### src/rtl/alarm_ring_ctrl_pkg.sv
// alarm_ring_ctrl_pkg: shared state encoding, service indices and BCD mmss field offsets
package alarm_ring_ctrl_pkg;
    typedef enum logic [1:0] {
        DISARMED = 2'd0,
        ARMED    = 2'd1,
        RINGING  = 2'd2,
        SNOOZE   = 2'd3
    } ring_state_t;
    localparam int CLK_SET   = 0;
    localparam int ALM_SET   = 1;
    localparam int STOPWATCH = 2;
    localparam int SEC_LO    = 0;
    localparam int SEC_HI    = 4;
    localparam int MIN_LO    = 8;
    localparam int MIN_HI    = 12;
endpackage

### src/rtl/alarm_ring_ctrl_svc_arbiter.sv
// svc_arbiter: switch-to-grant ownership of buttons/display, with a one-cycle idle gap on release
module svc_arbiter (
    input  logic       clk,
    input  logic       reset,
    input  logic [2:0] req,
    output logic [2:0] grant
);
    logic [2:0] grant_next;
    // idle picks the lowest set switch; an owner keeps its grant until its own switch drops
    always_comb
        grant_next = (grant == 3'b000) ? (req & (~req + 3'd1)) :
                     ((grant & req) != 3'b000) ? grant : 3'b000;
    always_ff @(posedge clk)
        if (reset) grant <= 3'b000;
        else       grant <= grant_next;
endmodule

### src/rtl/alarm_ring_ctrl.sv
// alarm_ring_ctrl: service arbitration plus the arm/ring/snooze/disarm alarm state machine
module alarm_ring_ctrl
    import alarm_ring_ctrl_pkg::*;
#(
    parameter int RING_SEC   = 30,
    parameter int SNOOZE_SEC = 60
) (
    input  logic        clk,
    input  logic        reset,
    input  logic        spdt1,
    input  logic        spdt2,
    input  logic        spdt3,
    input  logic        push_u,
    input  logic        push_d,
    input  logic        push_l,
    input  logic        push_r,
    input  logic        tick_1hz,
    input  logic [15:0] cur_time,
    input  logic [15:0] alarm,
    input  logic        alarm_done,
    output logic [2:0]  grant,
    output logic        armed,
    output logic        ringing,
    output logic        buzz,
    output logic [6:0]  ring_left
);
    localparam logic [6:0] RING_LOAD   = 7'(RING_SEC);
    localparam logic [6:0] SNOOZE_LOAD = 7'(SNOOZE_SEC);
    localparam logic [2:0] ALM_GRANT   = 3'(1 << ALM_SET);

    ring_state_t state, state_next;
    logic [6:0]  ring_left_next;
    logic        buzz_next, btn_free, up, dn, match, last, unused_lr;

    svc_arbiter u_arb (
        .clk  (clk),
        .reset(reset),
        .req  ({spdt3, spdt2, spdt1}),
        .grant(grant)
    );

    assign btn_free  = grant == 3'b000;
    assign up        = push_u & btn_free;
    assign dn        = push_d & btn_free;
    assign match     = cur_time == alarm;
    assign last      = ring_left == 7'd1;
    assign unused_lr = push_l | push_r;

    always_ff @(posedge clk)
        if (reset) begin
            state     <= DISARMED;
            ring_left <= 7'd0;
            buzz      <= 1'b0;
        end else begin
            state     <= state_next;
            ring_left <= ring_left_next;
            buzz      <= buzz_next;
        end

    // push_d disarms from any armed state, so it also pre-empts a same-cycle match
    always_comb
        state_next = (grant == ALM_GRANT)                         ? DISARMED :
                     (dn)                                         ? DISARMED :
                     (up && state == RINGING)                     ? SNOOZE   :
                     (tick_1hz && state == ARMED && match)        ? RINGING  :
                     (tick_1hz && state == RINGING && last)       ? ARMED    :
                     (tick_1hz && state == SNOOZE && last)        ? RINGING  :
                     (alarm_done && state == DISARMED)            ? ARMED    : state;

    always_comb begin
        ring_left_next = (state_next == RINGING) ? ((state != RINGING) ? RING_LOAD : ring_left - {6'd0, tick_1hz}) :
                         (state_next == SNOOZE)  ? ((state != SNOOZE) ? SNOOZE_LOAD : ring_left - {6'd0, tick_1hz}) :
                         7'd0;
        buzz_next      = (state_next == RINGING) && ((state != RINGING) || (buzz ^ tick_1hz));
        armed          = state != DISARMED;
        ringing        = state == RINGING;
    end
endmodule

### config.mk
export PLATFORM = asap7
export DESIGN_NAME = alarm_ring_ctrl
export DESIGN_NICKNAME = d
export VERILOG_FILES = /design/src/rtl/alarm_ring_ctrl_pkg.sv /design/src/rtl/alarm_ring_ctrl_svc_arbiter.sv /design/src/rtl/alarm_ring_ctrl.sv
export SDC_FILE = /design/constraint.sdc
export NUM_CORES = 1
export LEC_CHECK = 0
export BUFFER_PORTS_ARGS = -buffer_cell BUFx2_ASAP7_75t_R
export CAP_MARGIN = 0
export CORE_MARGIN = 1
export CORE_UTILIZATION = 44
export CORNER = TC
export CTS_CLUSTER_SIZE = 24
export DETAILED_ROUTE_END_ITERATION = 16
export GPL_TIMING_DRIVEN = 1
export PLACE_DENSITY = 0.85
export SLEW_MARGIN = 30
export SYNTH_ARGS = -nofsm -noshare
export SYNTH_HDL_FRONTEND = slang
export SYNTH_SLANG_ARGS = --single-unit
### constraint.sdc
# times in ps, capacitances in fF
create_clock -name clk -period 286 [get_ports clk]
set_input_delay 85.8 -clock clk [delete_from_list [all_inputs] [get_ports clk]]
set_output_delay 85.8 -clock clk [all_outputs]
set_load 2 [all_outputs]
Yosys cells after proc, flatten, opt, wreduce, memory -nomap -nowiden:

Cells that the tools add are included.
Widths: inputs -> output; s select.

* register bits: 13
* input bits: 43
* output and inout port bits: 13
* logic and storage cells: 50

* add/subtract/negate cells: 2
* eq/ne operators: 11
* mux-type cells: 13
* bitwise operators: 6
* reduce and logical (&&, ||, !) cells: 14

Operators with widths (count)
* $mux 7: 4
* $eq 16x16->1: 1
* $mux 2: 7
* $logic_and 1x1->1: 9
* $eq 2x2->1 const B: 4
* $eq 7x1->1 const B: 1
* $sub 7x1->7: 1
* $and 3x3->3: 2
* $mux 3: 2
* $ne 2x2->1 const B: 3
* $add 3x1->3 const B: 1
* $eq 3x2->1 const B: 1
* $logic_not 3->1: 1
* $not 3->3: 1
* $reduce_bool 3->1: 1
* $and 1x1->1: 2
* $eq 2x1->1 const B: 1
* $logic_not 2->1: 1
* $reduce_bool 2->1: 1
* $logic_or 1x1->1: 1
* $xor 1x1->1: 1

Logic depth before layout (Yosys ltp):

Gate-level depths: netlist of run 1.

* word-level depth: 12
* depth in mapped cells: 9
* gate-level depth less buffers: 7

Modules after synthesis:

From an unflattened synthesis of run 1, not the netlist that was laid out.

* cell total of the unflattened synthesis: 132
* area total of the unflattened synthesis: 16.680 µm²

Modules (own cells, without submodules)
* alarm_ring_ctrl: instances 1, cells an instance 113, area an instance 14.288 µm², seq. area each 2.916 µm²
* svc_arbiter: instances 1, cells an instance 19, area an instance 2.391 µm², seq. area each 0.875 µm²

Least setup slack after synthesis of run 1:

No wires, ideal clock.

* kind: input to register
* from: in tick_1hz
* to: reg ring_left[2]
* setup time: 6.8 ps
* arrival: 300.1 ps
* required time: 279.2 ps
* slack: -20.9 ps
* stages: 8
* buffers on the path: 2
* cell sequence: BUFx6f -> NAND2x1 -> OR5x1 -> AO211x2 -> AO21x1 -> BUFx6f -> OR4x1 -> OA211x2

* longest elaborated chain between the ends: 11
* elaborated cells on any way between the ends: 19
* classes of those cells: 1 x add/sub; 2 x eq/ne; 10 x mux; 6 x reduce/logical

Ends and longest elaborated chain
* start, declared: line alarm_ring_ctrl.sv:17 `input logic tick_1hz,`
* $logic_and 1x1->1 (2 in a row): line alarm_ring_ctrl.sv:67 `(tick_1hz && state == SNOOZE && last) ? RINGING :`
* $mux 2: line alarm_ring_ctrl.sv:67
* $mux 2: line alarm_ring_ctrl.sv:66 `(tick_1hz && state == RINGING && last) ? ARMED :`
* $mux 2: line alarm_ring_ctrl.sv:65 `(tick_1hz && state == ARMED && match) ? RINGING :`
* $mux 2: line alarm_ring_ctrl.sv:64 `(up && state == RINGING) ? SNOOZE :`
* $mux 2: line alarm_ring_ctrl.sv:63 `(dn) ? DISARMED :`
* $mux 2: line alarm_ring_ctrl.sv:62 `state_next = (grant == ALM_GRANT) ? DISARMED :`
* $eq 2x2->1: line alarm_ring_ctrl.sv:72 `(state_next == SNOOZE) ? ((state != SNOOZE) ? SNOOZE_LOAD : ring_left - {6'd0, tick_1hz}) :`
* $mux 7: line alarm_ring_ctrl.sv:72
* $mux 7 (*): line alarm_ring_ctrl.sv:71 `ring_left_next = (state_next == RINGING) ? ((state != RINGING) ? RING_LOAD : ring_left - {6'd0, tick_1hz}) :`
* end signal, assigned: line alarm_ring_ctrl.sv:56 `ring_left <= ring_left_next;`
* end, declared: line alarm_ring_ctrl.sv:25 `output logic [6:0] ring_left`

Every way passes the cells marked *; elsewhere a longest branch is shown, timed or not.
A chain may end at the register's enable or synchronous reset.

Worst setup path in the final report of run 1:

* from: reg state[1]
* to: reg ring_left[2]

* longest elaborated chain between the ends: 12
* elaborated cells on any way between the ends: 27
* classes of those cells: 7 x eq/ne; 11 x mux; 9 x reduce/logical

Ends and longest elaborated chain
* start, declared: line alarm_ring_ctrl.sv:31 `ring_state_t state, state_next;`
* start signal, assigned: line alarm_ring_ctrl.sv:55 `state <= state_next;`
* $logic_not 2->1 or $eq 2x2->1 (tied branches): line alarm_ring_ctrl.sv:68, alarm_ring_ctrl.sv:67
* $logic_and 1x1->1, on equally long branches: line alarm_ring_ctrl.sv:68, alarm_ring_ctrl.sv:67
* $mux 2 or $logic_and 1x1->1 (tied branches): line alarm_ring_ctrl.sv:68, alarm_ring_ctrl.sv:67
* $mux 2: line alarm_ring_ctrl.sv:67
* $mux 2: line alarm_ring_ctrl.sv:66
* $mux 2: line alarm_ring_ctrl.sv:65
* $mux 2: line alarm_ring_ctrl.sv:64
* $mux 2: line alarm_ring_ctrl.sv:63
* $mux 2: line alarm_ring_ctrl.sv:62
* $eq 2x2->1: line alarm_ring_ctrl.sv:72
* $mux 7: line alarm_ring_ctrl.sv:72
* $mux 7 (*): line alarm_ring_ctrl.sv:71

Marked as above.

==> results of run 1 <==
## layer usage
layer  global-route usage  part of all wire  wire length [um]  vias to the layer above
M6                      0                 0                 0                        0
M2                  0.126              0.34               122                      744
M3                  0.138              0.46               166                       93
M4                 0.0514              0.16                58                       18
M5                 0.0279             0.036                13                        0
M7                      0                 0                 0                        -
M1                      -                 -                 -                      623
## cell type report
| type | count | share of cell area |
|---|---|---|
| repair buffers | 78 | 0.264 |
| clock buffers | 4 | 0.0176 |
| well taps | 44 | 0.0533 |
| flip-flops and latches | 13 | 0.158 |
| inverters | 17 | 0.0333 |
| multi-input cells | 98 | 0.474 |
## where the power goes
part | switching [mW] | internal (mW)
Clock | 0.0196 | 0.0254
Sequential | 0.00163 | 0.0548
Combinational | 0.0173 | 0.0272
Total | 0.0385 | 0.107
## cells in the final DEF, fill, tap and decap left out, types with 5 or more instances in the layout
| cell type | Yosys | final |
|---|---|---|
| AO21x1_ASAP7_75t_R | 6 | 5 |
| AND4x1_ASAP7_75t_R | 8 | 8 |
| DFFHQNx1_ASAP7_75t_R | 13 | 12 |
| BUFx2_ASAP7_75t_R | 0 | 55 |
| NAND2x1_ASAP7_75t_R | 9 | 8 |
| AND3x1_ASAP7_75t_R | 8 | 8 |
| INVx1_ASAP7_75t_R | 14 | 14 |
| OA211x2_ASAP7_75t_R | 6 | 6 |
| XNOR2x2_ASAP7_75t_R | 22 | 22 |
| BUFx6f_ASAP7_75t_R | 3 | 5 |
| AND2x2_ASAP7_75t_R | 7 | 7 |
| BUFx3_ASAP7_75t_R | 2 | 21 |
## metrics by stage
step                hold WS (ps)  worst slack, ps  area [um2]  cells  power, mW
finish                      73.2             5.55        24.1    254      0.146
global route                71.6           -0.143        24.1    254      0.150
CTS                         74.1             1.77        23.7    251      0.145
detailed placement          90.4            -34.9        23.0    245      0.102
global placement            91.7            -35.3        23.0    245      0.102
floorplan                   86.7            -17.5        16.8    134     0.0888
## registers in the layout (all words and copies together) (netlist names)
signal and cells:
buzz 1, ring_left 7, state 2, u_arb.grant 3
## worst max path at each step
stage	slack, ps	endpoint	from	depth (start not counted)
after detailed placement	-35	ring_left[6]	tick_1hz	7
after floorplan	-17	ring_left[2]	tick_1hz	8
after CTS	2	ringing	state[1]	6
final	6	ring_left[2]	state[1]	8
after global routing	-0.1	ringing	state[1]	6
after global placement	-35	ring_left[6]	tick_1hz	7
## worst max-delay path: cells and delay by family (launching register included)
kind                   cells  cell delay [ps]
AO/OA/AOI/OAI              3              103
flip-flops                 1               60
buffers and inverters      2               43
AND/OR/NAND/NOR            3               71
## cells by family (layout without fill, tap and decap cells)
| family | after synthesis | in the layout | synth area share |
|---|---|---|---|
| XOR/XNOR | 22 | 22 | 0.212 |
| flip-flops | 13 | 13 | 0.228 |
| buffers and inverters | 23 | 99 | 0.0920 |
| AND/OR/NAND/NOR | 50 | 50 | 0.286 |
| AO/OA/AOI/OAI | 26 | 26 | 0.182 |
## repair_timing
item,in CTS,in global routing
setup buffers,2,3
endpoints found under the setup margin,3,1
resized for setup,4,2
gates cloned,0,0
==> results.md, run 1 <==
| Step | Item | This run |
| --- | --- | --- |
| clocking | Largest buffer count on any clock path | 2 |
| setup path | Crit. End Element | register |
| hold path | Worst Hold End | u_arb.grant[1] |
| clocking | Worst-path clk slew | 28 ps |
| sta | Transition time at the pin with the least slew margin | 46.7 ps |
| clocking | TritonCTS clock tree | built |
| yosys | Summed instance area of the synthesized netlist | 16.6 um2 |
| yosys | Post-Syn Area per Cell | 0.124 um2 |
| setup path | Worst path slowest cell | DFFHQNx1_ASAP7_75t_R |
| die | Num ports | 56 |
| setup path | Critical register-to-register path startpoint | state[1] |
| job | Reported max-cap violation count | 0 |
| sta | Final Max Slew Viols | 0 |
| sta | Setup violations, final | 0 |
| final layout | Fill cells | 195 |
| yosys | Number of cells produced by synthesis | 134 |
| die | Die outline height | 8.15 um |
| hold path | Worst hold path cell count | 3 |
| sta | Highest attainable clock frequency | 3570 MHz |
| clocking | Hold_buf cts | 0 |
| yosys | Number of distinct standard cells referenced by the synthesized netlist | 28 |
| yosys | Synth Flop Type | DFFHQNx1_ASAP7_75t_R |
| setup path | Category of the most critical setup path | register to register |
| pwr | Total power divided by cell area | 6060 nW/um2 |
| die | Total Die Area | 66.4 um2 |
| hold path | Start point of the worst min-delay path | reset |
| route | Remaining routing DRC violations | 0 |
| placement | Last weighted congestion value of the routability-driven placer | 0.510 |
| final layout | Area growth from synthesis to layout | 44.7% |
| setup path | Critical Path AT | 322 ps |
| die | Std-Cell Core Area | 36.2 um2 |
| placement | DP Wirelength | 317 um |
| route | First-pass DRT Iterations | 3 |
| clocking | Later-pin clock latency in the skew report | 43 ps |
| route | DRT iter0 DRCs | 39 |
| clocking | Total number of clock tree sinks | 13 |
| setup path | Crit-path max FO | 9 |
| route | Via count | 1478 |
| route | Detail-routed via count per cell | 5.82 |
| run status | Outcome | finished, final reports clean |
| yosys | Synth top cells by count | XNOR2x2_ASAP7_75t_R (22), INVx1_ASAP7_75t_R (14), DFFHQNx1_ASAP7_75t_R (13) |
| yosys | Fraction of post-synthesis cell area in the top cell type by area | 0.228 |
| yosys | Number of warnings reported in the yosys synthesis log | 1 |
| grt | First-pass GRT wire length | 610 um |
| yosys | Number of synthesized register bits | 13 |
| yosys | Largest cells by area after synthesis | DFFHQNx1_ASAP7_75t_R (23%), XNOR2x2_ASAP7_75t_R (21%), AND4x1_ASAP7_75t_R (4.9%) |
| final layout | Multi-input combinational cell area | 11.4 um2 |
| grt | Residual overflow from global routing | 0 |
| grt | Aggregate global-route resource usage | 0.0698 |
| yosys | Share of flip-flops with an asynchronous set or reset after synthesis | 0 |
| setup path | Cell breakdown of the critical path | BUFx6f -> BUFx3 -> NAND2x1 -> NOR2x1 -> AO211x2 -> AO21x2 -> OR4x1 -> OA211x2 |
| yosys | Post-synthesis net count | 177 |
| yosys | Most instantiated library cell after synthesis | XNOR2x2_ASAP7_75t_R |
| route | Number of nets with antenna violations after routing | 0 |
| clocking | CTS Buf Count | 3 |
| setup path | Count of cells along the worst register-to-register path | 8 |
| final layout | Post-route core utilization | 0.664 |
| yosys | Library cell with the largest summed area after synthesis | DFFHQNx1_ASAP7_75t_R |
| final layout | Final net count | 254 |
| setup path | FF-to-FF End | ring_left[2] |
| yosys | Seq/Total Area, Yosys | 0.228 |
| clocking | Root buffer cell | BUFx2_ASAP7_75t_R |
| route | Wire length per cell | 1.42 um |
| final layout | Sequential cell area in the final layout | 3.81 um2 |
| die | FP Rows | 22 |
| sta | Final critical-path required period | 280 ps |
| hold path | Hold Path Class | input port to register |
| sta | Max_slew headroom | 0.854 |
| grt | Maximum number of pins on one net before global-route repair | 10 |
| setup path | Worst path max stage delay | 60 ps |
| sta | Count of final hold-check violations | 0 |
| setup path | Reg-to-reg slack, setup | 6 ps |
| pwr | Total leakage power | 24.2 nW |
| die | Effective utilization at floorplan | 0.459 |
| final layout | Fraction of final layout cells with drive strength greater than 1 | 0.629 |
| pwr | Peak supply drop | 2.14 mV |
| setup path | Critical path data required time | 327 ps |
| grt | Number of global-route vias before repair | 1505 |
| sta | Setup TNS after final layout | 0 ps |
| die | Chip Width | 8.15 um |
| sta | Worst clock skew | 3.53 ps |
| setup path | CP Launch Type | register |
| sta | Fin crit share | 0.981 |
| placement | Buffers added on ports | 53 |
| route | Wire length reported by the detailed router | 361 um |
| final layout | Antenna cell count | 0 |
| clocking | Number of levels in the clock H-tree | 1 |
(Power assumes the default switching activity.)
==> run 2: changes to the inputs <==
- BUFFER_PORTS_ARGS: -buffer_cell BUFx2_ASAP7_75t_R -> default
- CORE_UTILIZATION: 44 -> 56
- DONT_BUFFER_PORTS: default -> 1
- RECOVER_POWER: default -> 100
==> results.md, run 2 (synthesized netlist as in run 1, its figures left out) <==
| Step | Item | This run | Change |
| --- | --- | --- | --- |
| route | DRT iter0 DRCs | 24 | -38% |
| setup path | Worst path max stage delay | 66 ps | +6 ps |
| route | Via count | 1261 | -15% |
| grt | Aggregate global-route resource usage | 0.0752 | +0.00537 |
| placement | Last weighted congestion value of the routability-driven placer | 0.566 | +11% |
| clocking | TritonCTS clock tree | built |  |
| hold path | Start point of the worst min-delay path | spdt3 |  |
| hold path | Worst hold path cell count | 1 | -2 |
| setup path | Crit-path max FO | 9 | unchanged |
| final layout | Most common cell after layout, fill and taps aside | XNOR2x2_ASAP7_75t_R |  |
| setup path | Count of cells along the worst register-to-register path | 6 | -2 |
| route | Number of nets with antenna violations after routing | 0 | unchanged |
| setup path | Category of the most critical setup path | register to register |  |
| route | First-pass DRT Iterations | 4 | +1 |
| run status | Outcome | finished, final reports clean |  |
| sta | Highest attainable clock frequency | 3590 MHz | +0.82% |
| hold path | Worst Hold End | u_arb.grant[2] |  |
| hold path | Hold Path Class | input port to register |  |
| die | Total Die Area | 55.5 um2 | -16% |
| setup path | CP delay by family, top | compound AO/OA/AOI/OAI gates |  |
| setup path | Crit. End Element | register |  |
| final layout | Max FFs per register | 7 | unchanged |
| sta | Max_slew headroom | 0.863 | +0.00877 |
| clocking | Hold_buf cts | 0 | unchanged |
| route | Wire length reported by the detailed router | 340 um | -5.8% |
| placement | Inst Count DP | 188 | -23% |
| placement | Buffers added on ports | 0 | -100% |
| pwr | Post-layout total power | 120 uW | -18% |
| clocking | CTS Buf Count | 3 | unchanged |
| sta | Final Max Slew Viols | 0 | unchanged |
| die | FP Rows | 19 | -14% |
| route | Detail-routed via count per cell | 6.57 | +13% |
| pwr | Total leakage power | 17.7 nW | -27% |
| setup path | Worst path slowest cell | DFFHQNx1_ASAP7_75t_R |  |
| clocking | Later-pin clock latency in the skew report | 42 ps | -2 ps |
| die | Num ports | 56 | unchanged |
| grt | First-pass GRT wire length | 550 um | -9.8% |
| setup path | Worst Setup SP | ring_left[1] |  |
| setup path | Critical Path AT | 316 ps | -6 ps |
| setup path | Critical path data required time | 324 ps | -3 ps |
| sta | Final critical-path required period | 278 ps | -2.28 ps |
| clocking | Total number of clock tree sinks | 13 | unchanged |
| final layout | Post-layout instance count excluding filler cells | 192 | -24% |
| route | Remaining routing DRC violations | 0 | unchanged |
| final layout | Final net count | 198 | -22% |
| final layout | Largest register by flop count | ring_left |  |
| setup path | CP Launch Type | register |  |
| sta | Count of final hold-check violations | 0 | unchanged |
| sta | Fin crit share | 0.973 | -0.00798 |
| grt | Residual overflow from global routing | 0 | unchanged |
| job | Reported max-cap violation count | 0 | unchanged |
| clocking | Number of levels in the clock H-tree | 1 | unchanged |
| die | Chip Width | 7.45 um | -8.6% |
| final layout | Area growth from synthesis to layout | 15.3% |  |
| clocking | Setup Buffers After CTS | 0 | -2 |
| sta | Transition time at the pin with the least slew margin | 43.9 ps | -2.81 ps |
| final layout | Highest-count cells in the layout ignoring fill and taps | XNOR2x2_ASAP7_75t_R (22), INVx1_ASAP7_75t_R (14), DFFHQNx1_ASAP7_75t_R (13), BUFx2_ASAP7_75t_R (13), BUFx3_ASAP7_75t_R (12) |  |
| final layout | Largest registers ranked by flip-flop count | ring_left x7, u_arb.grant x3, state x2 |  |
| pwr | Total power divided by cell area | 6240 nW/um2 | +3.0% |
| setup path | Buf+Inv Stages, Crit Path | 0 | -2 |
| setup path | FF-to-FF End | ring_left[2] |  |
| setup path | Reg-to-reg slack, setup | 8 ps | +2 ps |
| setup path | Critical register-to-register path startpoint | ring_left[1] |  |
| setup path | Cell breakdown of the critical path | NAND2x1 -> OR5x1 -> AO211x2 -> AO21x2 -> OR4x1 -> OA211x2 |  |
| final layout | Post-route core utilization | 0.693 | +0.0285 |
| final layout | Fraction of final layout cells with drive strength greater than 1 | 0.481 | -0.148 |
| die | Std-Cell Core Area | 27.7 um2 | -24% |
| grt | Maximum number of pins on one net before global-route repair | 10 | unchanged |
| sta | Setup violations, final | 0 | unchanged |
| sta | Setup TNS after final layout | 0 ps | unchanged |
| clocking | Largest buffer count on any clock path | 2 | unchanged |
| clocking | Root buffer cell | BUFx2_ASAP7_75t_R |  |
| die | Die outline height | 7.45 um | -8.6% |
| sta | RSZ-0062 raised after global routing | no |  |
| sta | Worst clock skew | 2.43 ps | -1.10 ps |
| placement | DP Wirelength | 300 um | -5.4% |
| grt | Number of global-route vias before repair | 1317 | -12% |
| pwr | Peak supply drop | 3.17 mV | +48% |
| final layout | Antenna cell count | 0 | unchanged |
| route | Wire length per cell | 1.77 um | +25% |
| setup path | Cell count along the critical path | 6 | -2 |
| clocking | Worst-path clk slew | 24 ps | -4 ps |
| die | Effective utilization at floorplan | 0.601 | +0.142 |
[run 2: cell count changes in the layout (fill, tap and decap cells not counted), sizes merged]
cell and delta:
BUF -56
[run 2: repair_timing]
action	CTS	global route
hold endpoints to repair	0	0
resized for setup	1	0
setup endpoints to repair	3	0
[run 2: final cells by class]
type                    instances  area [um2]
well taps                      38        1.11
inverters                      17       0.802
flip-flops and latches         13        3.79
multi-input cells              98        11.3
repair buffers                 22        1.85
fillers                       150        8.51
clock buffers                   4       0.292
[run 2: how the worst max path moves through the flow]
stage                        end  slack [ps]
global route             ringing           2
global placement    ring_left[0]         -12
detailed placement  ring_left[6]         -14
CTS                 ring_left[2]           8
finish              ring_left[2]           8
floorplan           ring_left[2]         -17
[run 2: per-layer routing]
layer  wire length, um  global-route usage  share of wire
M7                   0                   0              0
M6                   0                   0              0
M5                  24              0.0458          0.071
M4                  52              0.0486           0.15
M3                 155               0.146           0.46
M2                 107               0.130           0.31
[run 2: worst reg2reg max path: stages (launching register included)]
cell,delay (ps)
DFFHQNx1_ASAP7_75t_R,66
NAND2x1_ASAP7_75t_R,13
OR5x1_ASAP7_75t_R,49
AO211x2_ASAP7_75t_R,28
AO21x2_ASAP7_75t_R,38
OR4x1_ASAP7_75t_R,42
OA211x2_ASAP7_75t_R,38
[run 2: through the flow]
stage	area, um2	hold slack [ps]	setup slack (ps)
4_1_cts	19.3	56.6	7.86
5_1_grt	19.2	55.2	2.32
3_5_place_dp	19.0	89.7	-14.0
2_1_floorplan	16.8	86.7	-17.5
6_report	19.2	57.2	7.83
3_3_place_gp	19.0	88.9	-11.7
[run 2: power by group]
part	total, mW	switching, mW	leakage, nW	internal [mW]
clock	0.0316	0.0174	0.273	0.0142
sequential	0.0558	0.00109	2.86	0.0547
combinational	0.0323	0.0131	14.5	0.0191
==> run 3: changes to the inputs <==
- RECOVER_POWER: 100 -> default
==> results.md, run 3 (synthesized netlist as in run 1, its figures left out) <==
| Step | Item | This run | Change |
| --- | --- | --- | --- |
| pwr | Total power divided by cell area | 6220 nW/um2 | -0.39% |
| grt | Number of global-route vias before repair | 1317 | unchanged |
| pwr | Peak supply drop | 3.18 mV | +0.12% |
| grt | First-pass GRT wire length | 550 um | unchanged |
| route | First-pass DRT Iterations | 4 | unchanged |
| final layout | Max FFs per register | 7 | unchanged |
| placement | Buffers added on ports | 0 | unchanged |
| die | Die outline height | 7.45 um | unchanged |
| final layout | Most common cell after layout, fill and taps aside | XNOR2x2_ASAP7_75t_R |  |
| die | Effective utilization at floorplan | 0.601 | unchanged |
| sta | Final WS setup | 7.00 ps | -0.831 ps |
| die | FP Rows | 19 | unchanged |
| route | Detail-routed via count per cell | 6.58 | +0.16% |
| final layout | Largest register by flop count | ring_left |  |
| route | M3 layer wire length in the routed design | 155 um | unchanged |
| job | Reported max-cap violation count | 0 | unchanged |
| clocking | Largest buffer count on any clock path | 2 | unchanged |
| final layout | Multi-input combinational cell area | 11.3 um2 | unchanged |
| die | Std-Cell Core Area | 27.7 um2 | unchanged |
| sta | Fin crit share | 0.976 | +0.00290 |
| placement | Minimum setup slack after placement | -14.0 ps | unchanged |
| setup path | Crit-path max FO | 9 | unchanged |
| sta | Final-layout worst hold slack | 57.2 ps | +0.00190 ps |
| route | Wire length per cell | 1.77 um | unchanged |
| sta | Worst clock skew | 2.43 ps | +0.00152 ps |
| clocking | Hold_buf cts | 0 | unchanged |
| final layout | Post-layout instance count excluding filler cells | 192 | unchanged |
| placement | Inst Count DP | 188 | unchanged |
| setup path | Critical path data required time | 324 ps | about the same |
| clocking | Worst-path clk slew | 24 ps | about the same |
| sta | Max_slew headroom | 0.863 | about the same |
| final layout | Post-Layout Inst Area | 19.3 um2 | +0.68% |
| sta | RSZ-0062 raised after global routing | no |  |
| clocking | Later-pin clock latency in the skew report | 42 ps | about the same |
| route | Number of nets with antenna violations after routing | 0 | unchanged |
| clocking | Root buffer cell | BUFx2_ASAP7_75t_R |  |
| sta | Final critical-path required period | 279 ps | +0.831 ps |
| final layout | Final net count | 198 | unchanged |
| route | Wire length reported by the detailed router | 340 um | unchanged |
| clocking | Total number of clock tree sinks | 13 | unchanged |
| route | DRT iter0 DRCs | 24 | unchanged |
| pwr | Total leakage power | 18.2 nW | +3.1% |
| sta | Count of final hold-check violations | 0 | unchanged |
| sta | Transition time at the pin with the least slew margin | 43.9 ps | +0.00186 ps |
| clocking | Number of levels in the clock H-tree | 1 | unchanged |
| setup path | CP Launch Type | register |  |
| pwr | Post-layout total power | 120 uW | +0.29% |
| die | Chip Width | 7.45 um | unchanged |
| final layout | Fraction of final layout cells with drive strength greater than 1 | 0.481 | unchanged |
| sta | Highest attainable clock frequency | 3580 MHz | -0.30% |
| run status | Outcome | finished, final reports clean |  |
| route | Via count | 1263 | +0.16% |
| route | Routed length on M2 | 108 um | +0.93% |
| final layout | Antenna cell count | 0 | unchanged |
| die | Total Die Area | 55.5 um2 | unchanged |
| route | Length of routed M4 wiring | 52 um | unchanged |
| clocking | TritonCTS clock tree | built |  |
| hold path | Hold Path Class | input port to register |  |
| route | Remaining routing DRC violations | 0 | unchanged |
| setup path | Critical Path AT | 317 ps | about the same |
| clocking | Quantity of gates resized following cts | 1 | unchanged |
| final layout | Area growth from synthesis to layout | 16.1% |  |
| final layout | Highest-count cells in the layout ignoring fill and taps | XNOR2x2_ASAP7_75t_R (22), BUFx3_ASAP7_75t_R (21), INVx1_ASAP7_75t_R (14) |  |
| clocking | CTS Buf Count | 3 | unchanged |
| grt | Maximum number of pins on one net before global-route repair | 10 | unchanged |
| placement | Instance area at placement | 19.0 um2 | unchanged |
| placement | Last weighted congestion value of the routability-driven placer | 0.566 | unchanged |
| final layout | Sequential cell area in the final layout | 3.79 um2 | unchanged |
| placement | DP Wirelength | 300 um | unchanged |
| sta | Setup violations, final | 0 | unchanged |
| sta | Final Max Slew Viols | 0 | unchanged |
| setup path | Category of the most critical setup path | register to register |  |
| grt | Residual overflow from global routing | 0 | unchanged |
| setup path | Crit. End Element | register |  |
| final layout | Fill cells | 148 | -1.3% |
| clocking | Setup Buffers After CTS | 0 | unchanged |
| die | Num ports | 56 | unchanged |
| grt | Aggregate global-route resource usage | 0.0752 | unchanged |
| final layout | Largest registers ranked by flip-flop count | ring_left x7, u_arb.grant x3, state x2 |  |
[run 3: changes by cell type in the layout (fill, tap and decap cells not counted)]
cell and delta:
BUFx2_ASAP7_75t_R -9, BUFx3_ASAP7_75t_R +9
[run 3: layout make-up]
cell class	instances	area share
Sequential cell	13	0.196
Multi-Input combinational cell	98	0.587
Tap cell	38	0.0574
Inverter	17	0.0415
Timing Repair Buffer	22	0.103
Clock buffer	4	0.0151
[run 3: routing by layer]
metal | up-vias | GRT usage | part of all wire
M1 | 511 | - | -
M6 | 0 | 0 | 0
M5 | 0 | 0.0458 | 0.071
M4 | 20 | 0.0486 | 0.15
M2 | 626 | 0.130 | 0.32
M3 | 106 | 0.146 | 0.46
M7 | - | 0 | 0
[run 3: power by group]
| group | switching, mW | internal (mW) | leakage [nW] | total [mW] |
|---|---|---|---|---|
| registers | 0.00110 | 0.0548 | 2.86 | 0.0559 |
| clock network | 0.0174 | 0.0142 | 0.273 | 0.0316 |
| logic | 0.0132 | 0.0194 | 15.1 | 0.0326 |
[run 3: path summary, 6_finish.rpt]
kind | to | slack, ps | cells past startpoint | from
setup reg to reg | ring_left[2] | 7 | 6 | ring_left[1]
hold reg to reg | u_arb.grant[2] | 90 | 2 | u_arb.grant[2]
hold / removal | u_arb.grant[2] | 57 | 1 | spdt3
setup / recovery | ring_left[2] | 7 | 6 | ring_left[1]
[run 3: critical path, cell delays in order, from the launching register on]
cell and delay [ps]:
DFFHQNx1_ASAP7_75t_R 67, NAND2x1_ASAP7_75t_R 13, OR5x1_ASAP7_75t_R 49, AO211x2_ASAP7_75t_R 28
AO21x2_ASAP7_75t_R 38, OR4x1_ASAP7_75t_R 41, OA211x2_ASAP7_75t_R 38
[run 3: metrics by stage]
stage | utilization | setup TNS (ps)
finish | 0.697 | 0
global route | 0.697 | 0
CTS | 0.697 | 0
detailed placement | 0.686 | -66.1
global placement | 0.686 | -50.0
floorplan | - | -75.8
